===== config.mk =====
export PLATFORM = asap7
export DESIGN_NAME = fetch_unit
export DESIGN_NICKNAME = d
export VERILOG_FILES = /design/src/rtl/fetch_unit.sv
export SDC_FILE = /design/constraint.sdc
export NUM_CORES = 1
export LEC_CHECK = 0
export ABC_AREA = 1
export BUFFER_PORTS_ARGS = -buffer_cell BUFx2_ASAP7_75t_R
export CAP_MARGIN = 20
export CORE_MARGIN = 1.5
export CORE_UTILIZATION = 40
export CORNER = TC
export CTS_CLUSTER_DIAMETER = 5
export DETAILED_ROUTE_END_ITERATION = 10
export PLACE_DENSITY = 0.66
export SLEW_MARGIN = 20
export SYNTH_ARGS = -nofsm -noshare
export SYNTH_HDL_FRONTEND = slang
export SYNTH_SLANG_ARGS = --single-unit

===== constraint.sdc =====
# times in ps, capacitances in fF
create_clock -name clk -period 470 [get_ports clk]
set_input_delay 47 -clock clk [delete_from_list [all_inputs] [get_ports clk]]
set_output_delay 47 -clock clk [all_outputs]
set_load 2 [all_outputs]

===== src/rtl/fetch_unit.sv =====
`timescale 1ns/1ps
// fetch_unit: single-outstanding instruction fetch front end with a one-entry instruction buffer.
// Optional feature macro FETCH_MISALIGN_CHECK_EN: misaligned redirect/flush targets trap into a sticky FAULT state.
module fetch_unit #(
    parameter logic [31:0] RESET_PC = 32'h0000_0000
) (
    input  logic        clk,
    input  logic        rst_n,
    output logic        imem_req_valid,
    input  logic        imem_req_ready,
    output logic [31:0] imem_req_addr,
    input  logic        imem_rsp_valid,
    input  logic [31:0] imem_rsp_data,
    output logic        instr_valid,
    input  logic        instr_ready,
    output logic [31:0] instr,
    output logic [31:0] instr_pc,
    output logic [6:0]  opcode,
    output logic [2:0]  funct3,
    output logic        funct7b5,
    input  logic        redirect_valid,
    input  logic [31:0] redirect_target,
    input  logic        flush_valid,
    input  logic [31:0] flush_pc,
    output logic        misalign_fault
);
    localparam logic [31:0] NOP_INSTR = 32'h0000_0013;

    typedef enum logic [2:0] {
        S_START,
        S_REQ,
        S_WAIT,
        S_HOLD,
        S_DROP
`ifdef FETCH_MISALIGN_CHECK_EN
        , S_FAULT
`endif
    } state_t;

    state_t      state_reg, state_next;
    logic [31:0] pc_reg, pc_next;
    logic [31:0] instr_reg, instr_next;
    logic [31:0] instr_pc_reg, instr_pc_next;
    logic [31:0] redirect_addr, flush_addr;

`ifdef FETCH_MISALIGN_CHECK_EN
    logic fault_reg, fault_next;
    logic pend_reg, pend_next;
    logic redirect_bad, flush_bad;

    // Targets are taken verbatim; a nonzero low pair is trapped instead of masked.
    assign redirect_addr = redirect_target;
    assign flush_addr    = flush_pc;
    assign redirect_bad  = |redirect_target[1:0];
    assign flush_bad     = |flush_pc[1:0];
`else
    assign redirect_addr = redirect_target & ~32'h3;
    assign flush_addr    = flush_pc & ~32'h3;
`endif

    always_comb begin
        state_next    = state_reg;
        pc_next       = pc_reg;
        instr_next    = instr_reg;
        instr_pc_next = instr_pc_reg;
`ifdef FETCH_MISALIGN_CHECK_EN
        fault_next = fault_reg;
        pend_next  = pend_reg;
        // Tracks an in-flight response so leaving FAULT can still drain it.
        if (imem_rsp_valid)
            pend_next = 1'b0;
        if (state_reg == S_REQ && imem_req_ready)
            pend_next = 1'b1;
`endif
        case (state_reg)
            S_START: state_next = S_REQ;
            S_REQ: begin
                if (imem_req_ready)
                    state_next = S_WAIT;
            end
            S_WAIT: begin
                if (imem_rsp_valid) begin
                    instr_next    = imem_rsp_data;
                    instr_pc_next = pc_reg;
                    state_next    = S_HOLD;
                end
            end
            S_HOLD: begin
                if (instr_ready) begin
                    state_next = S_REQ;
                    pc_next    = redirect_valid ? redirect_addr : pc_reg + 32'd4;
`ifdef FETCH_MISALIGN_CHECK_EN
                    if (redirect_valid && redirect_bad) begin
                        state_next    = S_FAULT;
                        fault_next    = 1'b1;
                        instr_pc_next = redirect_target;
                    end
`endif
                end
            end
            S_DROP: begin
                if (imem_rsp_valid)
                    state_next = S_REQ;
            end
`ifdef FETCH_MISALIGN_CHECK_EN
            S_FAULT: state_next = S_FAULT;
`endif
            default: state_next = S_START;
        endcase

        // Flush overrides whatever the state logic decided above, including a concurrent capture.
        if (flush_valid) begin
            pc_next       = flush_addr;
            instr_next    = instr_reg;
            instr_pc_next = instr_pc_reg;
            case (state_reg)
                S_REQ:  state_next = imem_req_ready ? S_DROP : S_REQ;
                S_WAIT: state_next = imem_rsp_valid ? S_REQ : S_DROP;
                S_HOLD: state_next = S_REQ;
`ifdef FETCH_MISALIGN_CHECK_EN
                S_FAULT: state_next = (pend_reg && !imem_rsp_valid) ? S_DROP : S_REQ;
`endif
                default: ;
            endcase
`ifdef FETCH_MISALIGN_CHECK_EN
            if (flush_bad) begin
                state_next    = S_FAULT;
                fault_next    = 1'b1;
                instr_pc_next = flush_pc;
            end
`endif
        end
    end

    always_ff @(posedge clk or negedge rst_n) begin
        if (!rst_n) begin
            state_reg    <= S_START;
            pc_reg       <= RESET_PC;
            instr_reg    <= NOP_INSTR;
            instr_pc_reg <= RESET_PC;
`ifdef FETCH_MISALIGN_CHECK_EN
            fault_reg    <= 1'b0;
            pend_reg     <= 1'b0;
`endif
        end else begin
            state_reg    <= state_next;
            pc_reg       <= pc_next;
            instr_reg    <= instr_next;
            instr_pc_reg <= instr_pc_next;
`ifdef FETCH_MISALIGN_CHECK_EN
            fault_reg    <= fault_next;
            pend_reg     <= pend_next;
`endif
        end
    end

    assign imem_req_valid = (state_reg == S_REQ);
    assign imem_req_addr  = pc_reg;
    assign instr_valid    = (state_reg == S_HOLD);
    assign instr          = instr_reg;
    assign instr_pc       = instr_pc_reg;
    assign opcode         = instr_reg[6:0];
    assign funct3         = instr_reg[14:12];
    assign funct7b5       = instr_reg[30];
`ifdef FETCH_MISALIGN_CHECK_EN
    assign misalign_fault = fault_reg;
`else
    assign misalign_fault = 1'b0;
`endif

endmodule


==> metrics, run 1 <==
clock sink total=95; most common cell in the netlist=NOR2x1; fill count=1251; GR peak layer=M2; Initial Util=0.407; Max IR drop VDD=0.00243 V; routed wire length=2170 um; total die area=315 um2; Core Util, Final=0.523; Skew-Pair Late Insertion Delay=69 ps; Crit path max-delay family=simple AND/OR/NAND/NOR gates; relative slew slack=0.260; CP required=531 ps; number of DRC markers in iteration 0=134; worst hold path type=primary input to async pin; unique cell type count in the Yosys netlist=35; M4 Resource Use GR=0.0328; GR Overflow Total=0; flop-to-flop setup slack=130 ps; register area=36.0 um2; drt wl/cell=1.95 um; asr flop ratio synth=1.00; Critical path buffers and inverters=2; post-CTS sizing=0; xor/xnor share of the synthesized area=0.0147; crit-path most repeated cell=NOR2x1; Cell Chain, Critical Path=INVx2, NAND2x2, NOR2x1, AND3x1, BUFx6f, NOR2x1, AO21x1; Crit Reg-Reg Endpoint=instr[11]$_DFFE_PN0P_; DP Area=106 um2; synthesized flop and latch total=95; fraction of the yosys area taken by sequential cells=0.414; Yosys top cell by area=DFFASRHQNx1; top-area cell type share of the netlist area=0.414; status=finished clean; CP peak stage delay=82 ps; core box area=214 um2; drt pass-1 iters=3; Final GP Congestion=0.545; n_diodes=0; crit-path max FO=76; CTS tree=built; fmax=2940 MHz; synthesized instance count=679; max FFs per register=32; unrepaired setup endpoints after global routing=no; DRC violations left=0; clk_skew=6.09 ps; IO Pins=213; Tcrit/Tclk final=0.724; largest family of logic cells by synthesized area=compound AO/OA/AOI/OAI gates; GR Layer Usage M3=0.150; NumNets Final=1106; dpl hpwl=1630 um; RR Startpoint=state_reg[1]$_DFF_PN0_; top post-synthesis cells by area=DFFASRHQNx1 (41%), NOR2x1 (12%), AO21x1 (7.5%), AOI21x1 (6.8%), INVx1 (5.6%); Die Y=17.8 um; CTS Buf Count=9; Worst Reg-to-Reg Cells=7; antenna viol nets, final=0; PwrDens=9880 mW/mm2; grt M2 use=0.199; Vias/cell=6.10; Slew @ Worst Pin=237 ps; Worst setup EP type=flop; Tmin final=340 ps; Pins Over Slew Limit=0; H-Tree Depth=3; die width=17.8 um; Leak Pwr=70.3 nW; gr usage total=0.0832; synthesized area per cell=0.128 um2; vias in the first global route=6457; Design Area, Final=112 um2; final hold vios=0; top post-synthesis cells by count=NOR2x1 (116), INVx1 (112), DFFASRHQNx1 (95); num rows=54; largest net degree at the start of global routing=77; Post-Syn Area=87.1 um2; number of max-cap violations=0; TNS Setup=0 ps; Max Buffers Root-to-Sink=2; Critical Path Start Type=flop; area grow syn2layout=28.6%; post-synthesis adder-cell area fraction=0; WP data arrival=401 ps; clock transition at the registers of the reported paths=32 ps; Ys Warns=1; Final setup viols=0; Multi-input gate area=41.8 um2; share of post-route cells with drive strength above 1=0.335; CTS Root Cell=BUFx4; Port-buffer cells=203; simple-gate share of the synthesized area=0.226; vias post-DR=6809; first-pass GRT wire length=3410 um; Synth Flop Type=DFFASRHQNx1; CP max-delay cell=DFFASRHQNx1; compound-gate portion of the synthesized area=0.239; critical path class=flop to flop
cell families after synthesis:
| kind of cell | count (synthesis) |
|---|---|
| and+or+nand+nor | 215 |
| AOI/OAI and AO/OA | 196 |
| buffers and inverters | 163 |
| DFF | 95 |
| xor gates and xnor gates | 8 |
| other | 2 |
through the flow:
stage / hold slack (ps) / std cells / worst slack (ps) / total power [mW]
2_1_floorplan: 20.3 / 777 / 201 / 0.807
3_3_place_gp: 66.2 / 1047 / 158 / 0.963
3_5_place_dp: 67.1 / 1047 / 160 / 0.966
4_1_cts: 0.878 / 1115 / 156 / 1.12
5_1_grt: 0.847 / 1116 / 131 / 1.15
6_report: 1.27 / 1116 / 130 / 1.11
per-layer routing:
| layer | part of all wire | wire length, um |
|---|---|---|
| M7 | 0 | 0 |
| M6 | 0 | 0 |
| M5 | 0.050 | 108 |
| M4 | 0.099 | 216 |
| M3 | 0.44 | 952 |
| M2 | 0.41 | 895 |
worst register-to-register path: cells and delay by family (launching register included):
family / cells / stage delay (ps)
AOI/OAI and AO/OA: 1 / 29
DFF: 1 / 82
and+or+nand+nor: 4 / 172
buffers and inverters: 2 / 50
how the worst max path moves through the flow:
stage | startpoint | endpoint | slack [ps] | depth (start not counted)
6_report | state_reg[1]$_DFF_PN0_ | instr[11]$_DFFE_PN0P_ | 130 | 7
5_1_grt | state_reg[1]$_DFF_PN0_ | instr[31]$_DFFE_PN0P_ | 131 | 7
4_1_cts | state_reg[1]$_DFF_PN0_ | instr_pc[20]$_DFFE_PN0P_ | 156 | 7
3_5_place_dp | state_reg[1]$_DFF_PN0_ | instr[9]$_DFFE_PN0P_ | 160 | 6
3_3_place_gp | state_reg[1]$_DFF_PN0_ | instr[3]$_DFFE_PN0P_ | 158 | 6
2_1_floorplan | imem_req_addr[4]$_DFFE_PN0P_ | imem_req_addr[18]$_DFFE_PN0P_ | 201 | 7
cells in the final DEF (no fill, tap or decap), types with 6 or more instances in the layout:
| master | n |
|---|---|
| BUFx2 | 255 |
| NOR2x1 | 116 |
| INVx1 | 112 |
| DFFASRHQNx1 | 95 |
| TIEHIx1 | 95 |
| AO21x1 | 75 |
| NAND2x1 | 54 |
| AOI21x1 | 51 |
| OAI21x1 | 41 |
| AND2x2 | 23 |
| OA21x2 | 15 |
| BUFx4 | 9 |
| XOR2x2 | 8 |
| BUFx3 | 6 |
what timing repair did:
item                      in CTS  in global routing
setup buffers                  0                  0
hold buffers                  52                  1
hold endpoints to repair      88                  1
power by group:
group / switching [mW] / internal, mW / total [mW]
sequential: 0.0806 / 0.367 / 0.448
combinational: 0.262 / 0.251 / 0.514
clock: 0.0928 / 0.0518 / 0.145
final cells by class:
cell class | instances | share of cell area
Tap cell | 108 | 0.0281
Clock buffer | 10 | 0.0100
Inverter | 115 | 0.0456
Clock inverter | 6 | 0.00924
Sequential cell | 95 | 0.322
Timing Repair Buffer | 263 | 0.173
Tie cell | 100 | 0.0391
Multi-Input combinational cell | 419 | 0.373
No activity file was read; power rests on OpenSTA's default activity.
==> inputs of run 2 (changes only) <==
--- a/config.mk
+++ b/config.mk
@@ -13,7 +13,7 @@
 export CORNER = TC
 export CTS_CLUSTER_DIAMETER = 5
 export DETAILED_ROUTE_END_ITERATION = 10
-export PLACE_DENSITY = 0.66
+export PLACE_DENSITY = 0.68
 export SLEW_MARGIN = 20
 export SYNTH_ARGS = -nofsm -noshare
 export SYNTH_HDL_FRONTEND = slang
==> constraint.sdc (replaced) <==
# times in ps, capacitances in fF
create_clock -name clk -period 285 [get_ports clk]
set_input_delay 28.5 -clock clk [delete_from_list [all_inputs] [get_ports clk]]
set_output_delay 28.5 -clock clk [all_outputs]
set_load 2 [all_outputs]
==> metrics, run 2 (same netlist as run 1, synthesis figures left out) <==
Leak Pwr=82.9 nW; Vias/cell=6.00; worst hold path type=primary input to flop; NumNets Final=1229; num rows=54; Worst setup EP type=flop; PwrDens=15500 mW/mm2; max FFs per register=32; die width=17.8 um; number of max-cap violations=0; fmax=3570 MHz; status=finished clean; Critical Path Start Type=flop; DP Area=109 um2; grt M2 use=0.210; unrepaired setup endpoints after global routing=yes; total die area=315 um2; Pins Over Slew Limit=0; vias in the first global route=7081; M4 Resource Use GR=0.0348; Die Y=17.8 um; drt pass-1 iters=4; CTS Buf Count=9; area grow syn2layout=40.4%; critical path class=flop to flop; final hold vios=0; commonest non-fill, non-tap cell in the layout=BUFx2; Tcrit/Tclk final=0.984; antenna viol nets, final=0; DRC violations left=0; relative slew slack=0.436; routed wire length=2330 um; CTS tree=built; CP required=336 ps; clock sink total=95; Final setup viols=0; Max Buffers Root-to-Sink=2; Max IR drop VDD=0.00473 V; CTS Root Cell=BUFx4; WP data arrival=331 ps; cell count after placement=1070; first-pass GRT wire length=3660 um; vias post-DR=7428; Skew-Pair Late Insertion Delay=67 ps; IO Pins=213; CP Launch Point=imem_req_addr[6]$_DFFE_PN0P_; Design Area, Final=122 um2; Slew @ Worst Pin=180 ps; GR Layer Usage M3=0.163; Initial Util=0.407; largest net degree at the start of global routing=51; Port-buffer cells=203; drt wl/cell=1.88 um; Final GP Congestion=0.555; n_diodes=0; gr usage total=0.0889; GR peak layer=M2; dpl hpwl=1700 um; number of DRC markers in iteration 0=126; H-Tree Depth=3; Post-Layout Cell Count=1239; crit-path max FO=5; most frequent cells in the layout=BUFx2 (347), NOR2x1 (116), INVx1 (112); HP Start=redirect_target[8]; clk_skew=5.48 ps; GR Overflow Total=0; worst hold margin=1.98 ps; RR Startpoint=imem_req_addr[6]$_DFFE_PN0P_; Tmin final=280 ps; share of post-route cells with drive strength above 1=0.408; core box area=214 um2; clock transition at the registers of the reported paths=31 ps
[run 2: cell types whose count changed in the layout (fill, tap and decap cells not counted), sizes merged]
cell,before,now
BUF,273,397
CKINVDC,2,1
[run 2: final cells by class]
type / instances / area (um2)
Multi-Input combinational cell: 419 / 42.0
Tie cell: 100 / 4.37
Clock buffer: 11 / 1.30
Sequential cell: 95 / 36.0
Fill cell: 1187 / 91.9
Clock inverter: 5 / 0.671
Tap cell: 108 / 3.15
Inverter: 115 / 5.10
Timing Repair Buffer: 386 / 29.6
[run 2: worst max-delay path, cell delays in order (launching register included)]
cell and delay, ps:
DFFASRHQNx1 80, NOR2x1 33, NAND2x1 15, NOR2x1 23, AND2x2 37, NAND2x1 14, AOI21x1 14, AOI21x1 14
OAI21x1 13, BUFx2 20
[run 2: metrics by stage]
step / setup TNS (ps) / util / setup slack (ps) / total power, mW
finish: 0 / 0.571 / 4.60 / 1.90
global placement: 0 / 0.507 / 14.8 / 1.61
global route: -7.03 / 0.571 / -4.02 / 1.98
detailed placement: 0 / 0.507 / 11.4 / 1.62
CTS: 0 / 0.566 / 3.58 / 1.90
floorplan: 0 / - / 15.6 / 1.33
[run 2: power by group]
group	internal (mW)	switching (mW)	total, mW
clock	0.0933	0.146	0.239
sequential	0.606	0.127	0.733
combinational	0.466	0.461	0.927
[run 2: worst paths after layout]
check | slack, ps | cells after the start | endpoint
setup / recovery | 5 | 9 | imem_req_addr[19]$_DFFE_PN0P_
max in group asynchronous | 182 | 4 | instr_pc[11]$_DFFE_PN0P_
hold / removal | 2 | 4 | imem_req_addr[8]$_DFFE_PN0P_
hold reg to reg | 63 | 1 | imem_req_addr[18]$_DFFE_PN0P_
setup reg to reg | 5 | 9 | imem_req_addr[19]$_DFFE_PN0P_
min in group asynchronous | 13 | 3 | imem_req_addr[15]$_DFFE_PN0P_
[run 2: timing repair]
| item | 4_1_cts | 5_1_grt |
|---|---|---|
| hold buffers | 145 | 0 |
| setup buffers | 0 | 8 |
| endpoints found under the setup margin | 0 | 14 |
| hold endpoints to repair | 104 | 0 |
| gates resized for setup | 0 | 4 |
[run 2: layer usage]
metal | routed length, um | part of all wire | vias to the layer above
M3 | 1040 | 0.45 | 501
M4 | 270 | 0.12 | 107
M2 | 905 | 0.39 | 3922
M5 | 113 | 0.049 | 0
M6 | 0 | 0 | 0
M7 | 0 | 0 | -
M1 | - | - | 2898
